**config.mk**
```make
export PLATFORM = asap7
export DESIGN_NAME = os_tx_scheduler_flat
export DESIGN_NICKNAME = d
export VERILOG_FILES = /design/src/rtl/os_tx_scheduler_pkg.sv /design/src/rtl/os_tx_scheduler_if.sv /design/src/rtl/os_tx_scheduler_skp_timer.sv /design/src/rtl/os_tx_scheduler.sv /design/src/flat_wrapper.sv
export SDC_FILE = /design/constraint.sdc
export NUM_CORES = 1
export LEC_CHECK = 0
export BUFFER_PORTS_ARGS = -buffer_cell BUFx3_ASAP7_75t_R
export CAP_MARGIN = 20
export CELL_PAD_IN_SITES_DETAIL_PLACEMENT = 2
export CELL_PAD_IN_SITES_GLOBAL_PLACEMENT = 2
export CORE_MARGIN = 1
export CORE_UTILIZATION = 42
export CORNER = BC
export CTS_CLUSTER_SIZE = 40
export DETAILED_ROUTE_END_ITERATION = 6
export GPL_ROUTABILITY_DRIVEN = 0
export MAX_ROUTING_LAYER = M5
export PLACE_DENSITY = 0.89
export SLEW_MARGIN = 0
export SYNTH_ARGS = -nofsm -noshare
export SYNTH_HDL_FRONTEND = slang
export SYNTH_SLANG_ARGS = --single-unit
```
**constraint.sdc**
```tcl
# times in ps, capacitances in fF
create_clock -name clk -period 480 [get_ports clk]
set_input_delay 24 -clock clk [delete_from_list [all_inputs] [get_ports clk]]
set_output_delay 24 -clock clk [all_outputs]
set_load 0.5 [all_outputs]
```
**src/rtl/os_tx_scheduler_pkg.sv**
```systemverilog
// rtl/os_tx_scheduler_pkg.sv - shared encodings and defaults for the transmit ordered-set scheduler
package os_pkg;

    // Ordered-set type codes understood by the encoder
    localparam logic [2:0] OS_TS1   = 3'd0;
    localparam logic [2:0] OS_TS2   = 3'd1;
    localparam logic [2:0] OS_EIOS  = 3'd2;
    localparam logic [2:0] OS_EIEOS = 3'd3;
    localparam logic [2:0] OS_SKP   = 3'd4;

    // Lane mux select
    typedef enum logic [1:0] {
        SEL_IDLE = 2'd0,
        SEL_OS   = 2'd1,
        SEL_SKP  = 2'd2,
        SEL_DATA = 2'd3
    } tx_sel_t;

    // Scheduler states
    typedef enum logic [1:0] {
        ST_IDLE = 2'd0,
        ST_OS   = 2'd1,
        ST_SKP  = 2'd2,
        ST_DATA = 2'd3
    } state_t;

    // Default SKP insertion intervals in clock cycles
    localparam int SKP_INTERVAL_G12_DEF = 1180;
    localparam int SKP_INTERVAL_G3_DEF  = 370;

endpackage

```
**src/rtl/os_tx_scheduler_if.sv**
```systemverilog
// rtl/os_tx_scheduler_if.sv - request, grant and encoder handshake bundle for the scheduler
interface os_tx_scheduler_if;
    logic [2:0] gen;
    logic       link_up;
    logic       skp_en;
    logic       ltssm_os_req;
    logic [2:0] ltssm_os_type;
    logic [7:0] ltssm_os_count;
    logic       ltssm_os_done;
    logic       tlp_req;
    logic       tlp_valid;
    logic       tlp_last;
    logic       tlp_grant;
    logic       os_start;
    logic [2:0] os_type;
    logic       os_sent;
    logic [1:0] tx_sel;
    logic       skp_overrun;

    // Scheduler side
    modport master (
        input  gen, link_up, skp_en,
        input  ltssm_os_req, ltssm_os_type, ltssm_os_count,
        input  tlp_req, tlp_valid, tlp_last, os_sent,
        output ltssm_os_done, tlp_grant, os_start, os_type, tx_sel, skp_overrun
    );

    // Requester / encoder side
    modport slave (
        output gen, link_up, skp_en,
        output ltssm_os_req, ltssm_os_type, ltssm_os_count,
        output tlp_req, tlp_valid, tlp_last, os_sent,
        input  ltssm_os_done, tlp_grant, os_start, os_type, tx_sel, skp_overrun
    );
endinterface

```
**src/rtl/os_tx_scheduler_skp_timer.sv**
```systemverilog
// rtl/os_tx_scheduler_skp_timer.sv - SKP interval counter with single pending request and overrun flag
module skp_timer
    import os_pkg::*;
#(
    parameter int SKP_INTERVAL_G12 = SKP_INTERVAL_G12_DEF,
    parameter int SKP_INTERVAL_G3  = SKP_INTERVAL_G3_DEF,
    parameter int CNT_W            = 11
) (
    input  logic       clk,
    input  logic       reset,
    input  logic       en,
    input  logic [2:0] gen,
    input  logic       clr,
    output logic       pending,
    output logic       overrun
);

    logic [CNT_W-1:0] cnt;
    logic [CNT_W-1:0] limit;
    logic             expire;

    // Compare with >= so a gen change that leaves the count past the new limit wraps immediately
    assign limit  = (gen >= 3'd3) ? CNT_W'(SKP_INTERVAL_G3 - 1) : CNT_W'(SKP_INTERVAL_G12 - 1);
    assign expire = en && (cnt >= limit);

    // Interval counter: held at zero while disabled, wraps on expiry
    always_ff @(posedge clk or negedge reset) begin
        if (!reset) begin
            cnt <= '0;
        end else if (!en || expire) begin
            cnt <= '0;
        end else begin
            cnt <= cnt + 1'b1;
        end
    end

    // Pending SKP request; a fresh expiry wins over a same-cycle clear
    always_ff @(posedge clk or negedge reset) begin
        if (!reset) begin
            pending <= 1'b0;
        end else if (expire) begin
            pending <= 1'b1;
        end else if (clr) begin
            pending <= 1'b0;
        end
    end

    // Sticky overrun: an expiry landed while an unserviced SKP was still pending
    always_ff @(posedge clk or negedge reset) begin
        if (!reset) begin
            overrun <= 1'b0;
        end else if (expire && pending && !clr) begin
            overrun <= 1'b1;
        end
    end

endmodule

```
**src/rtl/os_tx_scheduler.sv**
```systemverilog
// rtl/os_tx_scheduler.sv - arbitrates lane transmit between LTSSM bursts, SKP insertion and data
module os_tx_scheduler
    import os_pkg::*;
#(
    parameter int SKP_INTERVAL_G12 = SKP_INTERVAL_G12_DEF,
    parameter int SKP_INTERVAL_G3  = SKP_INTERVAL_G3_DEF,
    parameter int CNT_W            = 11
) (
    input  logic              clk,
    input  logic              reset,
    os_tx_scheduler_if.master bus
);

    state_t     state;
    tx_sel_t    tx_sel;
    logic       ret_os;
    logic [7:0] remaining;
    logic [2:0] os_type;
    logic [2:0] ltssm_type;
    logic       os_start;
    logic       os_done;
    logic       tlp_grant;
    logic       skp_pending;
    logic       skp_overrun;
    logic       skp_clr;
    logic       sent_ok;
    logic       more_due;

    // A completion pulse coinciding with our own start pulse belongs to an older set
    assign sent_ok  = bus.os_sent && !os_start;
    // remaining == 0 only ever holds in continuous mode; count mode finishes on the last set
    assign more_due = (remaining == 8'd0) ? bus.ltssm_os_req : (remaining != 8'd1);
    // Clear combinationally so pending is gone by the time IDLE re-arbitrates
    assign skp_clr  = (state == ST_SKP) && sent_ok;

    skp_timer #(
        .SKP_INTERVAL_G12 (SKP_INTERVAL_G12),
        .SKP_INTERVAL_G3  (SKP_INTERVAL_G3),
        .CNT_W            (CNT_W)
    ) u_skp_timer (
        .clk     (clk),
        .reset   (reset),
        .en      (bus.skp_en),
        .gen     (bus.gen),
        .clr     (skp_clr),
        .pending (skp_pending),
        .overrun (skp_overrun)
    );

    // Scheduler FSM with registered outputs; sets and packets are never preempted
    always_ff @(posedge clk or negedge reset) begin
        if (!reset) begin
            state      <= ST_IDLE;
            tx_sel     <= SEL_IDLE;
            ret_os     <= 1'b0;
            remaining  <= 8'd0;
            os_type    <= 3'd0;
            ltssm_type <= 3'd0;
            os_start   <= 1'b0;
            os_done    <= 1'b0;
            tlp_grant  <= 1'b0;
        end else begin
            os_start <= 1'b0;
            os_done  <= 1'b0;
            case (state)
                ST_IDLE: begin
                    if (skp_pending) begin
                        state    <= ST_SKP;
                        tx_sel   <= SEL_SKP;
                        os_type  <= OS_SKP;
                        os_start <= 1'b1;
                        ret_os   <= 1'b0;
                    end else if (bus.ltssm_os_req) begin
                        state      <= ST_OS;
                        tx_sel     <= SEL_OS;
                        os_type    <= bus.ltssm_os_type;
                        ltssm_type <= bus.ltssm_os_type;
                        remaining  <= bus.ltssm_os_count;
                        os_start   <= 1'b1;
                    end else if (bus.tlp_req && bus.link_up) begin
                        state     <= ST_DATA;
                        tx_sel    <= SEL_DATA;
                        tlp_grant <= 1'b1;
                    end else begin
                        tx_sel <= SEL_IDLE;
                    end
                end
                ST_OS: begin
                    if (sent_ok) begin
                        if (remaining != 8'd0) begin
                            remaining <= remaining - 8'd1;
                        end
                        if (!more_due) begin
                            state   <= ST_IDLE;
                            tx_sel  <= SEL_IDLE;
                            os_done <= 1'b1;
                        end else if (skp_pending) begin
                            state    <= ST_SKP;
                            tx_sel   <= SEL_SKP;
                            os_type  <= OS_SKP;
                            os_start <= 1'b1;
                            ret_os   <= 1'b1;
                        end else begin
                            os_start <= 1'b1;
                        end
                    end
                end
                ST_SKP: begin
                    if (sent_ok) begin
                        ret_os <= 1'b0;
                        if (ret_os) begin
                            state    <= ST_OS;
                            tx_sel   <= SEL_OS;
                            os_type  <= ltssm_type;
                            os_start <= 1'b1;
                        end else begin
                            state  <= ST_IDLE;
                            tx_sel <= SEL_IDLE;
                        end
                    end
                end
                ST_DATA: begin
                    if (!bus.link_up || (bus.tlp_valid && bus.tlp_last)) begin
                        state     <= ST_IDLE;
                        tx_sel    <= SEL_IDLE;
                        tlp_grant <= 1'b0;
                    end
                end
                default: begin
                    state  <= ST_IDLE;
                    tx_sel <= SEL_IDLE;
                end
            endcase
        end
    end

    assign bus.os_start      = os_start;
    assign bus.os_type       = os_type;
    assign bus.ltssm_os_done = os_done;
    assign bus.tlp_grant     = tlp_grant;
    assign bus.tx_sel        = tx_sel;
    assign bus.skp_overrun   = skp_overrun;

endmodule

```
**src/flat_wrapper.sv**
```systemverilog
// flat-port wrapper written by rule: the top's interface ports become plain ports
module os_tx_scheduler_flat import os_pkg::*;
#(
    parameter int SKP_INTERVAL_G12 = SKP_INTERVAL_G12_DEF,
    parameter int SKP_INTERVAL_G3  = SKP_INTERVAL_G3_DEF,
    parameter int CNT_W            = 11
)
  (clk, reset, bus_gen, bus_link_up, bus_skp_en, bus_ltssm_os_req, bus_ltssm_os_type, bus_ltssm_os_count, bus_tlp_req, bus_tlp_valid, bus_tlp_last, bus_os_sent, bus_ltssm_os_done, bus_tlp_grant, bus_os_start, bus_os_type, bus_tx_sel, bus_skp_overrun);
  os_tx_scheduler_if bus_i ();
  input  logic clk;
  input  logic reset;
  input wire logic [$bits(bus_i.gen)-1:0] bus_gen;
  input wire logic [$bits(bus_i.link_up)-1:0] bus_link_up;
  input wire logic [$bits(bus_i.skp_en)-1:0] bus_skp_en;
  input wire logic [$bits(bus_i.ltssm_os_req)-1:0] bus_ltssm_os_req;
  input wire logic [$bits(bus_i.ltssm_os_type)-1:0] bus_ltssm_os_type;
  input wire logic [$bits(bus_i.ltssm_os_count)-1:0] bus_ltssm_os_count;
  input wire logic [$bits(bus_i.tlp_req)-1:0] bus_tlp_req;
  input wire logic [$bits(bus_i.tlp_valid)-1:0] bus_tlp_valid;
  input wire logic [$bits(bus_i.tlp_last)-1:0] bus_tlp_last;
  input wire logic [$bits(bus_i.os_sent)-1:0] bus_os_sent;
  output wire logic [$bits(bus_i.ltssm_os_done)-1:0] bus_ltssm_os_done;
  output wire logic [$bits(bus_i.tlp_grant)-1:0] bus_tlp_grant;
  output wire logic [$bits(bus_i.os_start)-1:0] bus_os_start;
  output wire logic [$bits(bus_i.os_type)-1:0] bus_os_type;
  output wire logic [$bits(bus_i.tx_sel)-1:0] bus_tx_sel;
  output wire logic [$bits(bus_i.skp_overrun)-1:0] bus_skp_overrun;
  assign bus_i.gen = bus_gen;
  assign bus_i.link_up = bus_link_up;
  assign bus_i.skp_en = bus_skp_en;
  assign bus_i.ltssm_os_req = bus_ltssm_os_req;
  assign bus_i.ltssm_os_type = bus_ltssm_os_type;
  assign bus_i.ltssm_os_count = bus_ltssm_os_count;
  assign bus_i.tlp_req = bus_tlp_req;
  assign bus_i.tlp_valid = bus_tlp_valid;
  assign bus_i.tlp_last = bus_tlp_last;
  assign bus_i.os_sent = bus_os_sent;
  assign bus_ltssm_os_done = bus_i.ltssm_os_done;
  assign bus_tlp_grant = bus_i.tlp_grant;
  assign bus_os_start = bus_i.os_start;
  assign bus_os_type = bus_i.os_type;
  assign bus_tx_sel = bus_i.tx_sel;
  assign bus_skp_overrun = bus_i.skp_overrun;
  os_tx_scheduler #(.SKP_INTERVAL_G12(SKP_INTERVAL_G12), .SKP_INTERVAL_G3(SKP_INTERVAL_G3), .CNT_W(CNT_W)) u_core (.clk(clk), .reset(reset), .bus(bus_i));
endmodule
```
**asap7_excerpts/config.mk**
```make
# Excerpt of asap7/config.mk
# A value set with ?= is a default, which the design's own settings replace.
export DONT_USE_CELLS          = *x1p*_ASAP7* *xp*_ASAP7*
export DONT_USE_CELLS          += SDF* ICG*
export IO_PLACER_H             ?= M4
export IO_PLACER_V             ?= M5
export MIN_ROUTING_LAYER       ?= M2
export MIN_CLK_ROUTING_LAYER   ?= M4
export MAX_ROUTING_LAYER       ?= M7
```
**asap7_excerpts/tech.lef**
```lef
# Excerpt of asap7/lef/asap7_tech_1x_201209.lef
LAYER M2
  TYPE ROUTING ;
  DIRECTION HORIZONTAL ;
  WIDTH 0.018 ;
  PITCH 0.045 0.036 ;
END M2
LAYER M3
  TYPE ROUTING ;
  DIRECTION VERTICAL ;
  PITCH 0.036 ;
  WIDTH 0.018 ;
END M3
LAYER M4
  TYPE ROUTING ;
  DIRECTION HORIZONTAL ;
  PITCH 0.048 ;
  WIDTH 0.024 ;
END M4
LAYER M5
  TYPE ROUTING ;
  DIRECTION VERTICAL ;
  PITCH 0.048 ;
  WIDTH 0.024 ;
END M5
LAYER M6
  TYPE ROUTING ;
  DIRECTION HORIZONTAL ;
  PITCH 0.064 ;
  WIDTH 0.032 ;
END M6
LAYER M7
  TYPE ROUTING ;
  DIRECTION VERTICAL ;
  PITCH 0.064 ;
  WIDTH 0.032 ;
  TYPE ROUTING ;
  DIRECTION VERTICAL ;
END M7
# Excerpt of asap7/lef/asap7sc7p5t_28_R_1x_220121a.lef
SITE asap7sc7p5t
  CLASS CORE ;
  SIZE 0.054 BY 0.270 ;
END asap7sc7p5t
```
**asap7_excerpts/setRC.tcl**
```tcl
# Excerpt of asap7/setRC.tcl
# Resistance in kohm and capacitance in fF, per um of wire. Final timing uses extracted values instead.
set_layer_rc -layer M2 -resistance 4.62311E-02 -capacitance 1.84542E-01
set_layer_rc -layer M3 -resistance 3.63251E-02 -capacitance 1.53955E-01
set_layer_rc -layer M4 -resistance 2.03083E-02 -capacitance 1.89434E-01
set_layer_rc -layer M5 -resistance 1.93005E-02 -capacitance 1.71593E-01
set_layer_rc -layer M6 -resistance 1.18619E-02 -capacitance 1.76146E-01
set_layer_rc -layer M7 -resistance 1.25311E-02 -capacitance 1.47030E-01
set_wire_rc -signal -resistance 3.23151E-02 -capacitance 1.73323E-01
set_wire_rc -clock -resistance 5.13971E-02 -capacitance 1.44549E-01
```
**asap7_excerpts/cells.lib**
```liberty
/* An excerpt, not the whole library; the values are those that the flow read. It holds, for a
   selection of cell families, the type with the most instances after synthesis (run 1). It also
   covers part of the worst setup path after layout (run 1). Some of that path's arcs have their
   delay table, with only the index points near the path's slews and loads. Where several tables fit
   an arc's edges, the slowest sets its delay; tables that set no delay on this path are left out.
   All files have the units and conditions of the first. Other cells, attributes and tables are
   omitted. */
/* asap7/lib/NLDM/asap7sc7p5t_AO_RVT_FF_nldm_211120.lib.gz */
library (asap7sc7p5t_AO_RVT_FF_nldm_211120) {
  delay_model : table_lookup;
  capacitive_load_unit (1,ff);
  leakage_power_unit : "1pW";
  time_unit : "1ps";
  voltage_unit : "1V";
  nom_temperature : 0;
  nom_voltage : 0.77;
  operating_conditions (PVT_0P77V_0C) {
    process : 1;
    temperature : 0;
    voltage : 0.77;
  }
  lu_table_template (delay_template_7x7_x1) {
    variable_1 : input_net_transition;
    variable_2 : total_output_net_capacitance;
  }
  cell (AO21x1_ASAP7_75t_R) {
    area : 0.08748;
    leakage_power () {
      value : 82.0151;
    }
    pin (Y) {
      direction : output;
      function : "(A1 * A2) + (B)";
      timing () {
        related_pin : "B";
        timing_sense : positive_unate;
        timing_type : combinational;
        when : "(!A1 * A2)";
        cell_rise (delay_template_7x7_x1) {
          index_1 ("10, 20");
          index_2 ("0.72, 1.44");
          values ( \
            "11.8318, 13.9384", \
            "13.9533, 16.1035" \
          );
        }
      }
    }
    pin (A1) {
      direction : input;
      capacitance : 0.620008;
    }
    pin (A2) {
      direction : input;
      capacitance : 0.634173;
    }
    pin (B) {
      direction : input;
      capacitance : 0.634463;
    }
  }
}
/* asap7/lib/NLDM/asap7sc7p5t_INVBUF_RVT_FF_nldm_220122.lib.gz */
library (asap7sc7p5t_INVBUF_RVT_FF_nldm_211120) {
  lu_table_template (delay_template_7x7_x1) {
    variable_1 : input_net_transition;
    variable_2 : total_output_net_capacitance;
  }
  cell (INVx1_ASAP7_75t_R) {
    area : 0.04374;
    pin (Y) {
      direction : output;
      function : "!A";
      timing () {
        related_pin : "A";
        timing_sense : negative_unate;
        timing_type : combinational;
        cell_fall (delay_template_7x7_x1) {
          index_1 ("80, 160");
          index_2 ("11.52, 23.04, 46.08");
          values ( \
            "53.035, 80.1167, 133.667", \
            "69.4384, 104.651, 159.314" \
          );
        }
      }
    }
    pin (A) {
      direction : input;
      capacitance : 0.683716;
    }
  }
}
/* asap7/lib/NLDM/asap7sc7p5t_SIMPLE_RVT_FF_nldm_211120.lib.gz */
library (asap7sc7p5t_SIMPLE_RVT_FF_nldm_250407) {
  lu_table_template (delay_template_7x7) {
    variable_1 : input_net_transition;
    variable_2 : total_output_net_capacitance;
  }
  cell (AND3x1_ASAP7_75t_R) {
    area : 0.08748;
    cell_leakage_power : 64.4823;
    leakage_power () {
      value : 64.4823;
    }
    pin (Y) {
      direction : output;
      function : "(A * B * C)";
    }
    pin (A) {
      direction : input;
      capacitance : 0.653322;
    }
    pin (B) {
      direction : input;
      capacitance : 0.612447;
    }
    pin (C) {
      direction : input;
      capacitance : 0.645417;
    }
  }
  cell (AND4x1_ASAP7_75t_R) {
    area : 0.10206;
    pin (Y) {
      direction : output;
      function : "(A * B * C * D)";
      timing () {
        related_pin : "B";
        timing_sense : positive_unate;
        timing_type : combinational;
        cell_rise (delay_template_7x7) {
          index_1 ("5, 10, 20, 40");
          index_2 ("0.72, 1.44");
          values ( \
            "20.3351, 23.2283", \
            "21.2481, 24.134", \
            "23.2168, 26.0965", \
            "26.3191, 29.2817" \
          );
        }
      }
    }
    pin (A) {
      direction : input;
      capacitance : 0.65759;
    }
    pin (B) {
      direction : input;
      capacitance : 0.613859;
    }
    pin (C) {
      direction : input;
      capacitance : 0.612111;
    }
    pin (D) {
      direction : input;
      capacitance : 0.630056;
    }
  }
  cell (NAND2x1_ASAP7_75t_R) {
    area : 0.08748;
    pin (Y) {
      direction : output;
      function : "(!A) + (!B)";
      timing () {
        related_pin : "B";
        timing_sense : negative_unate;
        timing_type : combinational;
        cell_rise (delay_template_7x7) {
          index_1 ("40, 80, 160, 320");
          index_2 ("11.52, 23.04, 46.08");
          values ( \
            "47.2529, 77.6117, 138.115", \
            "61.0688, 91.7357, 152.261", \
            "82.2779, 119.461, 180.477", \
            "112.785, 161.697, 236.168" \
          );
        }
      }
    }
    pin (A) {
      direction : input;
      capacitance : 1.07898;
    }
    pin (B) {
      direction : input;
      capacitance : 1.08055;
    }
  }
  cell (OR3x1_ASAP7_75t_R) {
    area : 0.08748;
    pin (Y) {
      direction : output;
      function : "(A) + (B) + (C)";
      timing () {
        related_pin : "C";
        timing_sense : positive_unate;
        timing_type : combinational;
        cell_rise (delay_template_7x7) {
          index_1 ("80, 160, 320");
          index_2 ("1.44, 2.88");
          values ( \
            "23.808, 27.7813", \
            "28.3187, 32.3584", \
            "32.9938, 37.2937" \
          );
        }
      }
    }
    pin (A) {
      direction : input;
      capacitance : 0.653695;
    }
    pin (B) {
      direction : input;
      capacitance : 0.613187;
    }
    pin (C) {
      direction : input;
      capacitance : 0.646268;
    }
  }
}
/* asap7/lib/NLDM/asap7sc7p5t_SEQ_RVT_FF_nldm_220123.lib */
library (asap7sc7p5t_SEQ_RVT_FF_nldm_220123) {
  lu_table_template (delay_template_7x7) {
    variable_1 : input_net_transition;
    variable_2 : total_output_net_capacitance;
  }
  cell (DFFASRHQNx1_ASAP7_75t_R) {
    area : 0.37908;
    leakage_power () {
      value : 190.671;
    }
    pin (QN) {
      direction : output;
      function : "IQN";
      timing () {
        related_pin : "CLK";
        timing_sense : non_unate;
        timing_type : rising_edge;
        cell_rise (delay_template_7x7) {
          index_1 ("10, 20, 40");
          index_2 ("11.52, 23.04");
          values ( \
            "74.0094, 104.727", \
            "76.7139, 107.432", \
            "80.6348, 111.372" \
          );
        }
      }
    }
    pin (CLK) {
      direction : input;
      capacitance : 0.503152;
    }
    pin (D) {
      direction : input;
      capacitance : 0.623429;
    }
    pin (RESETN) {
      direction : input;
      capacitance : 0.802909;
    }
    pin (SETN) {
      direction : input;
      capacitance : 1.16446;
    }
    ff (IQN,IQNN) {
      clear : "!SETN";
      clocked_on : "CLK";
      next_state : "!D";
      preset : "!RESETN";
    }
  }
}
```
Use of the excerpt's cells after synthesis (run 1):

Instances and area
* DFFASRHQNx1: number 35, area 13.268 um^2
* AO21x1: number 24, area 2.100 um^2
* AND3x1: number 23, area 2.012 um^2
* INVx1: number 21, area 0.919 um^2
* NAND2x1: number 17, area 1.487 um^2
* OR3x1: number 11, area 0.962 um^2
* AND4x1: number 8, area 0.816 um^2
* other types (29): number 98, area 10.702 um^2
* total: number 237, area 32.266 um^2

Slew, load and delay along the final worst setup path (run 1):

Loads are pin plus wire capacitance. Wire resistance can move a delay away from a plain table lookup.

* path kind: flip-flop to flip-flop
* clock arrival at the launching flip-flop: 38.1 ps

Arcs
* DFFASRHQNx1: pins CLK to QN, edge in and out rise to rise, wire delay to the input 0.0 ps, input transition 23.4 ps, output load 17.66 fF, cell delay 93.0 ps, output arrival 131.0 ps
* INVx1: pins A to Y, edge in and out rise to fall, wire delay to the input 1.4 ps, input transition 116.7 ps, output load 13.63 fF, cell delay 65.8 ps, output arrival 198.3 ps
* NAND2x1: pins B to Y, edge in and out fall to rise, wire delay to the input 1.1 ps, input transition 91.7 ps, output load 14.41 fF, cell delay 71.3 ps, output arrival 270.7 ps
* OR3x1: pins C to Y, edge in and out rise to rise, wire delay to the input 0.4 ps, input transition 111.5 ps, output load 1.82 fF, cell delay 26.6 ps, output arrival 297.7 ps
* AND4x1: pins B to Y, edge in and out rise to rise, wire delay to the input 0.1 ps, input transition 14.7 ps, output load 0.74 fF, cell delay 22.2 ps, output arrival 320.0 ps
* AO21x1: pins B to Y, edge in and out rise to rise, wire delay to the input 0.1 ps, input transition 12.0 ps, output load 0.69 fF, cell delay 12.2 ps, output arrival 332.3 ps

* arrival: 332.3 ps
* data required time: 508.2 ps
* slack: 175.9 ps

==> results of run 1 <==
-- cell usage in the layout, fill, tap and decap left out, types with 3 or more instances in the layout --
master | synthesis | final
TIEHIx1 | 1 | 35
OA21x2 | 11 | 11
INVx1 | 21 | 21
NAND3x1 | 3 | 3
BUFx3 | 4 | 31
OA211x2 | 3 | 3
AND4x1 | 8 | 8
AO21x1 | 24 | 24
AND3x1 | 23 | 23
OAI22x1 | 6 | 6
NOR2x1 | 8 | 8
OR3x1 | 11 | 11
NAND2x1 | 17 | 17
OAI21x1 | 3 | 3
OR4x1 | 6 | 6
AND2x2 | 12 | 12
AOI21x1 | 10 | 10
BUFx2 | 8 | 15
DFFASRHQNx1 | 35 | 35
-- worst max-delay path: cells and delay by family (launching register included) --
| family | cells | cell delay, ps |
|---|---|---|
| buffers and inverters | 1 | 66 |
| AND/OR/NAND/NOR | 3 | 120 |
| AO/OA/AOI/OAI | 1 | 12 |
| flip-flops | 1 | 93 |
-- sequential cells by signal (all words and copies together) (netlist names) --
name,count
u_core.bus.tx_sel,2
u_core.ret_os,1
u_core.state,2
u_core.u_skp_timer.overrun,1
u_core.ltssm_type,3
u_core.u_skp_timer.cnt,11
u_core.bus.os_type,3
u_core.bus.os_start,1
u_core.remaining,8
u_core.bus.tlp_grant,1
u_core.bus.ltssm_os_done,1
u_core.u_skp_timer.pending,1
-- metrics by stage --
step,power [uW],hold WS (ps),cell area [sq um],utilization,cells
5_1_grt,593,1.97,38.7,0.516,370
6_report,570,-0.437,38.7,0.516,370
4_1_cts,572,3.02,38.7,0.516,370
3_5_place_dp,501,35.9,37.4,0.498,354
3_3_place_gp,496,36.4,37.4,0.498,354
2_1_floorplan,456,7.10,33.8,-,271
-- area by class of cell --
cell class	count	area share
tap	64	0.0482
multi-input combinational	168	0.442
clock buffer	8	0.0192
sequential	35	0.343
tie	35	0.0395
inverter	21	0.0237
timing repair buffer	39	0.0851
-- worst max path at each step --
stage                               from                        end  slack (ps)  cells past startpoint
2_1_floorplan  u_core.u_skp_timer.cnt[0]  u_core.u_skp_timer.cnt[9]         282                      5
3_3_place_gp             u_core.state[0]            u_core.state[0]         184                      5
3_5_place_dp             u_core.state[0]            u_core.state[0]         181                      5
4_1_cts                  u_core.state[0]            u_core.state[0]         178                      5
5_1_grt                  u_core.state[0]            u_core.state[0]         166                      5
6_report                 u_core.state[0]            u_core.state[0]         176                      5
-- layer usage --
metal	vias to the layer above	track usage	wire length, um
M1	941	-	-
M2	1353	0.173	280
M3	95	0.165	349
M4	24	0.0179	36
M5	0	0.0224	21
M6	0	-	0
M7	-	-	0
-- power groups by stage --
stage                     Sequential (uW)  Combinational, uW  Clock [uW]
after global placement                199                297           0
after floorplan                       173                283           0
after CTS                             197                304        70.8
after global routing                  201                319        73.6
final                                 197                303        69.9
after detailed placement              200                302           0
-- cell families (layout without fill, tap and decap cells) --
logic type | Yosys count | count (layout) | share of synthesized area
simple gates | 102 | 102 | 0.302
compound gates | 64 | 64 | 0.217
flops | 35 | 35 | 0.411
buf+inv | 33 | 68 | 0.0574
xor+xnor | 2 | 2 | 0.0104
other cells | 1 | 35 | 0.00136
==> run_results.csv, run 1 <==
group,metric,value,unit
critical_path,slowest_delay,93,ps
critical_path,cpMaxStageDelayCell,"DFFASRHQNx1",
yosys,ys_top_cells_by_count,"DFFASRHQNx1 (35), AO21x1 (24), AND3x1 (23), INVx1 (21), NAND2x1 (17)",
sta,relSlewSlack,0.584,
sta,timing.final.crit_share,0.634,
yosys,synth.distinct_cells,36,
status,violations,"negative hold slack",
place,place_ws,181,ps
final_layout,area_growth,20.0,%
power,intPower,333,uW
clock_network,clk_latency,39,ps
route,firstDrtPassIters,3,
final_layout,insertedDiodeCount,0,
yosys,synth.avg_cell_area,0.136,sq um
global_route,grt_usage,0.101,
run,maxCapViolCount,0,
sta,min_period,304,ps
critical_path,cp_cell_sequence,"INVx1, NAND2x1, OR3x1, AND4x1, AO21x1",
place,dp_hpwl,510,um
sta,grt_setup_unrepaired,"false",
clock_network,cts.path.max_buffers,2,
global_route,grt_pass1_wl,1150,um
power,power.share.clock,0.123,
die,io_pins,32,
die,fp.dieArea,116,sq um
clock_network,clkSinkCount,35,
yosys,ys.flop_type,"DFFASRHQNx1",
sta,final_hold_viol_count,1,
power,swShare,0.417,
sta,skew,3.85,ps
critical_path,reg2reg_depth,5,
clock_network,cts_tree,"built",
critical_path,reg2reg_to,"u_core.state[0]",
sta,worst_hold_slack,-0.437,ps
critical_path,required,508,ps
route,wire_per_inst,1.86,um
yosys,synthArstFlopShare,1.00,
clock_network,cts_setup_buffers,0,
die,dieWidth,10.8,um
critical_path,r2r-start,"u_core.state[0]",
clock_network,cts_max_level,2,
yosys,synth_most_common_cell,"DFFASRHQNx1",
critical_path,rrSetupSlack,176,ps
global_route,grt_max_degree,36,
sta,setup_viol,0,
route,drtIter0Drc,56,
power,ir_drop,2.90,mV
yosys,netlist_instances,237,
clock_network,numCtsBuffers,5,
worst_hold_path,hold_path_class,"in2async",
sta,max_freq,3290,MHz
critical_path,critPathMaxFanout,21,
final_layout,final_nets,328,
clock_network,holdBufCountCts,8,
sta,worst_slack,176,ps
power,p_switching,238,uW
power,p_per_area,14700,nW/um^2
power,p_leak,0.0190,uW
yosys,seq_area_frac_synth,0.411,
clock_network,clkTransAtPathRegs,23,ps
critical_path,arrival,332,ps
yosys,ys_ff_latch,35,
place,io_buffers,31,
global_route,gr-total-overflow,0,
clock_network,root_buffer,"BUFx2",
final_layout,final-seq-area,13.3,sq um
route,avgViaCountPerCell,6.52,
die,die_y,10.8,um
sta,tightest_slew,133,ps
final_layout,multi_input_area,17.1,sq um
yosys,yosys_warnings,1,
yosys,synth_area,32.3,sq um
die,initial_utilization,0.430,
yosys,synthTopCellsByArea,"DFFASRHQNx1 (41%), AO21x1 (6.5%), AND3x1 (6.2%)",
final_layout,drive_gt1_frac,0.278,
die,rows,32,
yosys,synth_top_area_cell,"DFFASRHQNx1",
die,core_area,75.1,sq um
route,final_antenna_net_count,0,
critical_path,endpoint_kind,"flip-flop",
critical_path,cp-start-kind,"flip-flop",
clock_network,cts_resized,0,
power,seqPwrFrac,0.346,
sta,report.final.slew_viol_count,0,
power,pwr-share-comb,0.531,
critical_path,worst-setup-path-type,"reg2reg",
route,dr_total_vias,2413,
route,drc,0,
yosys,synth.top_cell.area_share,0.411,
final_layout,nFillCells,535,
status,status,"complete, but fails checks",
route,drt-total-wl,688,um
global_route,first_global_vias,2442,
sta,setup_tns,0,ps
No activity file was read; power rests on OpenSTA's default activity.
==> inputs of run 2 (changes only) <==
--- a/config.mk
+++ b/config.mk
@@ -10,13 +10,13 @@
 export CELL_PAD_IN_SITES_DETAIL_PLACEMENT = 2
 export CELL_PAD_IN_SITES_GLOBAL_PLACEMENT = 2
 export CORE_MARGIN = 1
-export CORE_UTILIZATION = 42
+export CORE_UTILIZATION = 39
 export CORNER = BC
 export CTS_CLUSTER_SIZE = 40
 export DETAILED_ROUTE_END_ITERATION = 6
 export GPL_ROUTABILITY_DRIVEN = 0
 export MAX_ROUTING_LAYER = M5
-export PLACE_DENSITY = 0.89
+export PLACE_DENSITY = 0.84
 export SLEW_MARGIN = 0
 export SYNTH_ARGS = -nofsm -noshare
 export SYNTH_HDL_FRONTEND = slang
==> constraint.sdc (replaced) <==
# times in ps, capacitances in fF
create_clock -name clk -period 280 [get_ports clk]
set_input_delay 14 -clock clk [delete_from_list [all_inputs] [get_ports clk]]
set_output_delay 14 -clock clk [all_outputs]
set_load 0.5 [all_outputs]
==> run_results.csv, run 2 (synthesized netlist as in run 1, its figures left out) <==
group,metric,value,unit
global_route,gr-total-overflow,0,
sta,report.final.slew_viol_count,0,
sta,skew,3.31,ps
power,p_switching,410,uW
worst_hold_path,hold_end,"u_core.bus.ltssm_os_done",
clock_network,cts_resized,0,
die,initial_utilization,0.402,
critical_path,reg2reg_depth,5,
clock_network,clkTransAtPathRegs,24,ps
route,avgViaCountPerCell,6.56,
run,maxCapViolCount,0,
worst_hold_path,hold_path_class,"in2reg",
sta,grt_setup_unrepaired,"false",
critical_path,cp-start-kind,"flip-flop",
die,core_area,80.4,sq um
route,wire_per_inst,1.83,um
final_layout,top_register,"u_core.u_skp_timer.cnt",
power,power.share.clock,0.122,
power,pwr-share-comb,0.566,
place,io_buffers,31,
final_layout,area_growth,23.9,%
critical_path,rrSetupSlack,56,ps
clock_network,cts.path.max_buffers,2,
route,firstDrtPassIters,4,
worst_hold_path,hp-start,"bus_os_sent",
route,dr_total_vias,2539,
clock_network,cts_tree,"built",
sta,setup_tns,0,ps
critical_path,required,308,ps
power,seqPwrFrac,0.312,
power,ir_drop,4.41,mV
clock_network,cts_max_level,2,
critical_path,critPathMaxFanout,16,
clock_network,root_buffer,"BUFx2",
die,fp.dieArea,123,sq um
final_layout,final_nets,343,
sta,tightest_slew,116,ps
sta,setup_viol,0,
global_route,grt_pass1_wl,1210,um
final_layout,largestRegisters,"u_core.u_skp_timer.cnt x11, u_core.remaining x8",
clock_network,numCtsBuffers,5,
final_layout,drive_gt1_frac,0.312,
critical_path,r2r-start,"u_core.state[0]",
clock_network,clkSinkCount,35,
clock_network,clk_latency,38,ps
die,rows,33,
power,p_per_area,24700,nW/um^2
route,dr_wl_m3,358,um
critical_path,arrival,252,ps
power,intPower,578,uW
clock_network,cts_setup_buffers,0,
sta,timing.final.crit_share,0.800,
worst_hold_path,hold_depth,3,
die,die_y,11.1,um
final_layout,insertedDiodeCount,0,
route,m4_length,34,um
die,dieWidth,11.1,um
global_route,grt_usage,0.0978,
global_route,first_global_vias,2565,
global_route,grt_max_degree,36,
die,io_pins,32,
route,drtIter0Drc,57,
route,final_antenna_net_count,0,
sta,min_period,224,ps
sta,final_hold_viol_count,0,
final_layout,layout_common_cells,"DFFASRHQNx1 (35), TIEHIx1 (35), BUFx3 (32)",
power,p_leak,0.0198,uW
final_layout,largest_reg_flops,11,
power,swShare,0.415,
sta,relSlewSlack,0.637,
status,status,"finished, final reports clean",
critical_path,reg2reg_to,"u_core.state[0]",
power,p_total,989,uW
sta,max_freq,4470,MHz
critical_path,worst-setup-path-type,"reg2reg",
route,wl_m2,294,um
route,drc,0,
clock_network,holdBufCountCts,21,
route,drt-total-wl,708,um
critical_path,endpoint_kind,"flip-flop",
place,dp_hpwl,503,um
final_layout,post-route-util,0.497,
[run 2: layout make-up]
cell class,instances,area [sq um]
clock buffer,8,0.744
fill,563,40.4
inverter,21,0.919
multi-input combinational,168,17.1
sequential,35,13.3
tap,66,1.92
tie,35,1.53
timing repair buffer,54,4.48
[run 2: per-stage QoR]
stage,hold slack (ps),instance area (sq um),instances,worst slack [ps]
4_1_cts,4.92,40.0,387,55.6
3_5_place_dp,26.7,37.7,358,58.8
6_report,5.78,40.0,387,56.1
5_1_grt,3.57,40.0,387,49.0
2_1_floorplan,-2.90,33.8,271,82.4
3_3_place_gp,26.8,37.7,358,64.5
[run 2: worst max-delay path: stages, from the launching register on]
cell	delay (ps)
DFFASRHQNx1	46
INVx1	38
NAND2x1	66
OR3x1	26
AND4x1	22
AO21x1	12
[run 2: worst max path at each step]
| stage | from | to | slack, ps |
|---|---|---|---|
| global placement | u_core.state[0] | u_core.state[0] | 64 |
| floorplan | u_core.u_skp_timer.cnt[0] | u_core.u_skp_timer.cnt[9] | 82 |
| detailed placement | u_core.state[0] | u_core.state[0] | 59 |
| finish | u_core.state[0] | u_core.state[0] | 56 |
| global route | u_core.state[0] | u_core.state[0] | 49 |
| CTS | u_core.state[0] | u_core.state[0] | 56 |
[run 2: metal layers]
layer | track usage | vias up | share of wire
M7 | - | - | 0
M5 | 0.0188 | 0 | 0.028
M3 | 0.155 | 87 | 0.51
M6 | - | 0 | 0
M1 | - | 971 | -
M2 | 0.173 | 1456 | 0.42
M4 | 0.0177 | 25 | 0.048
[run 2: power by group through the flow]
stage          sequential, uW  combinational (uW)  clock [uW]
2_1_floorplan             297                 485           0
3_3_place_gp              313                 546           0
3_5_place_dp              314                 552           0
4_1_cts                   310                 561         122
5_1_grt                   314                 588         128
6_report                  309                 559         121
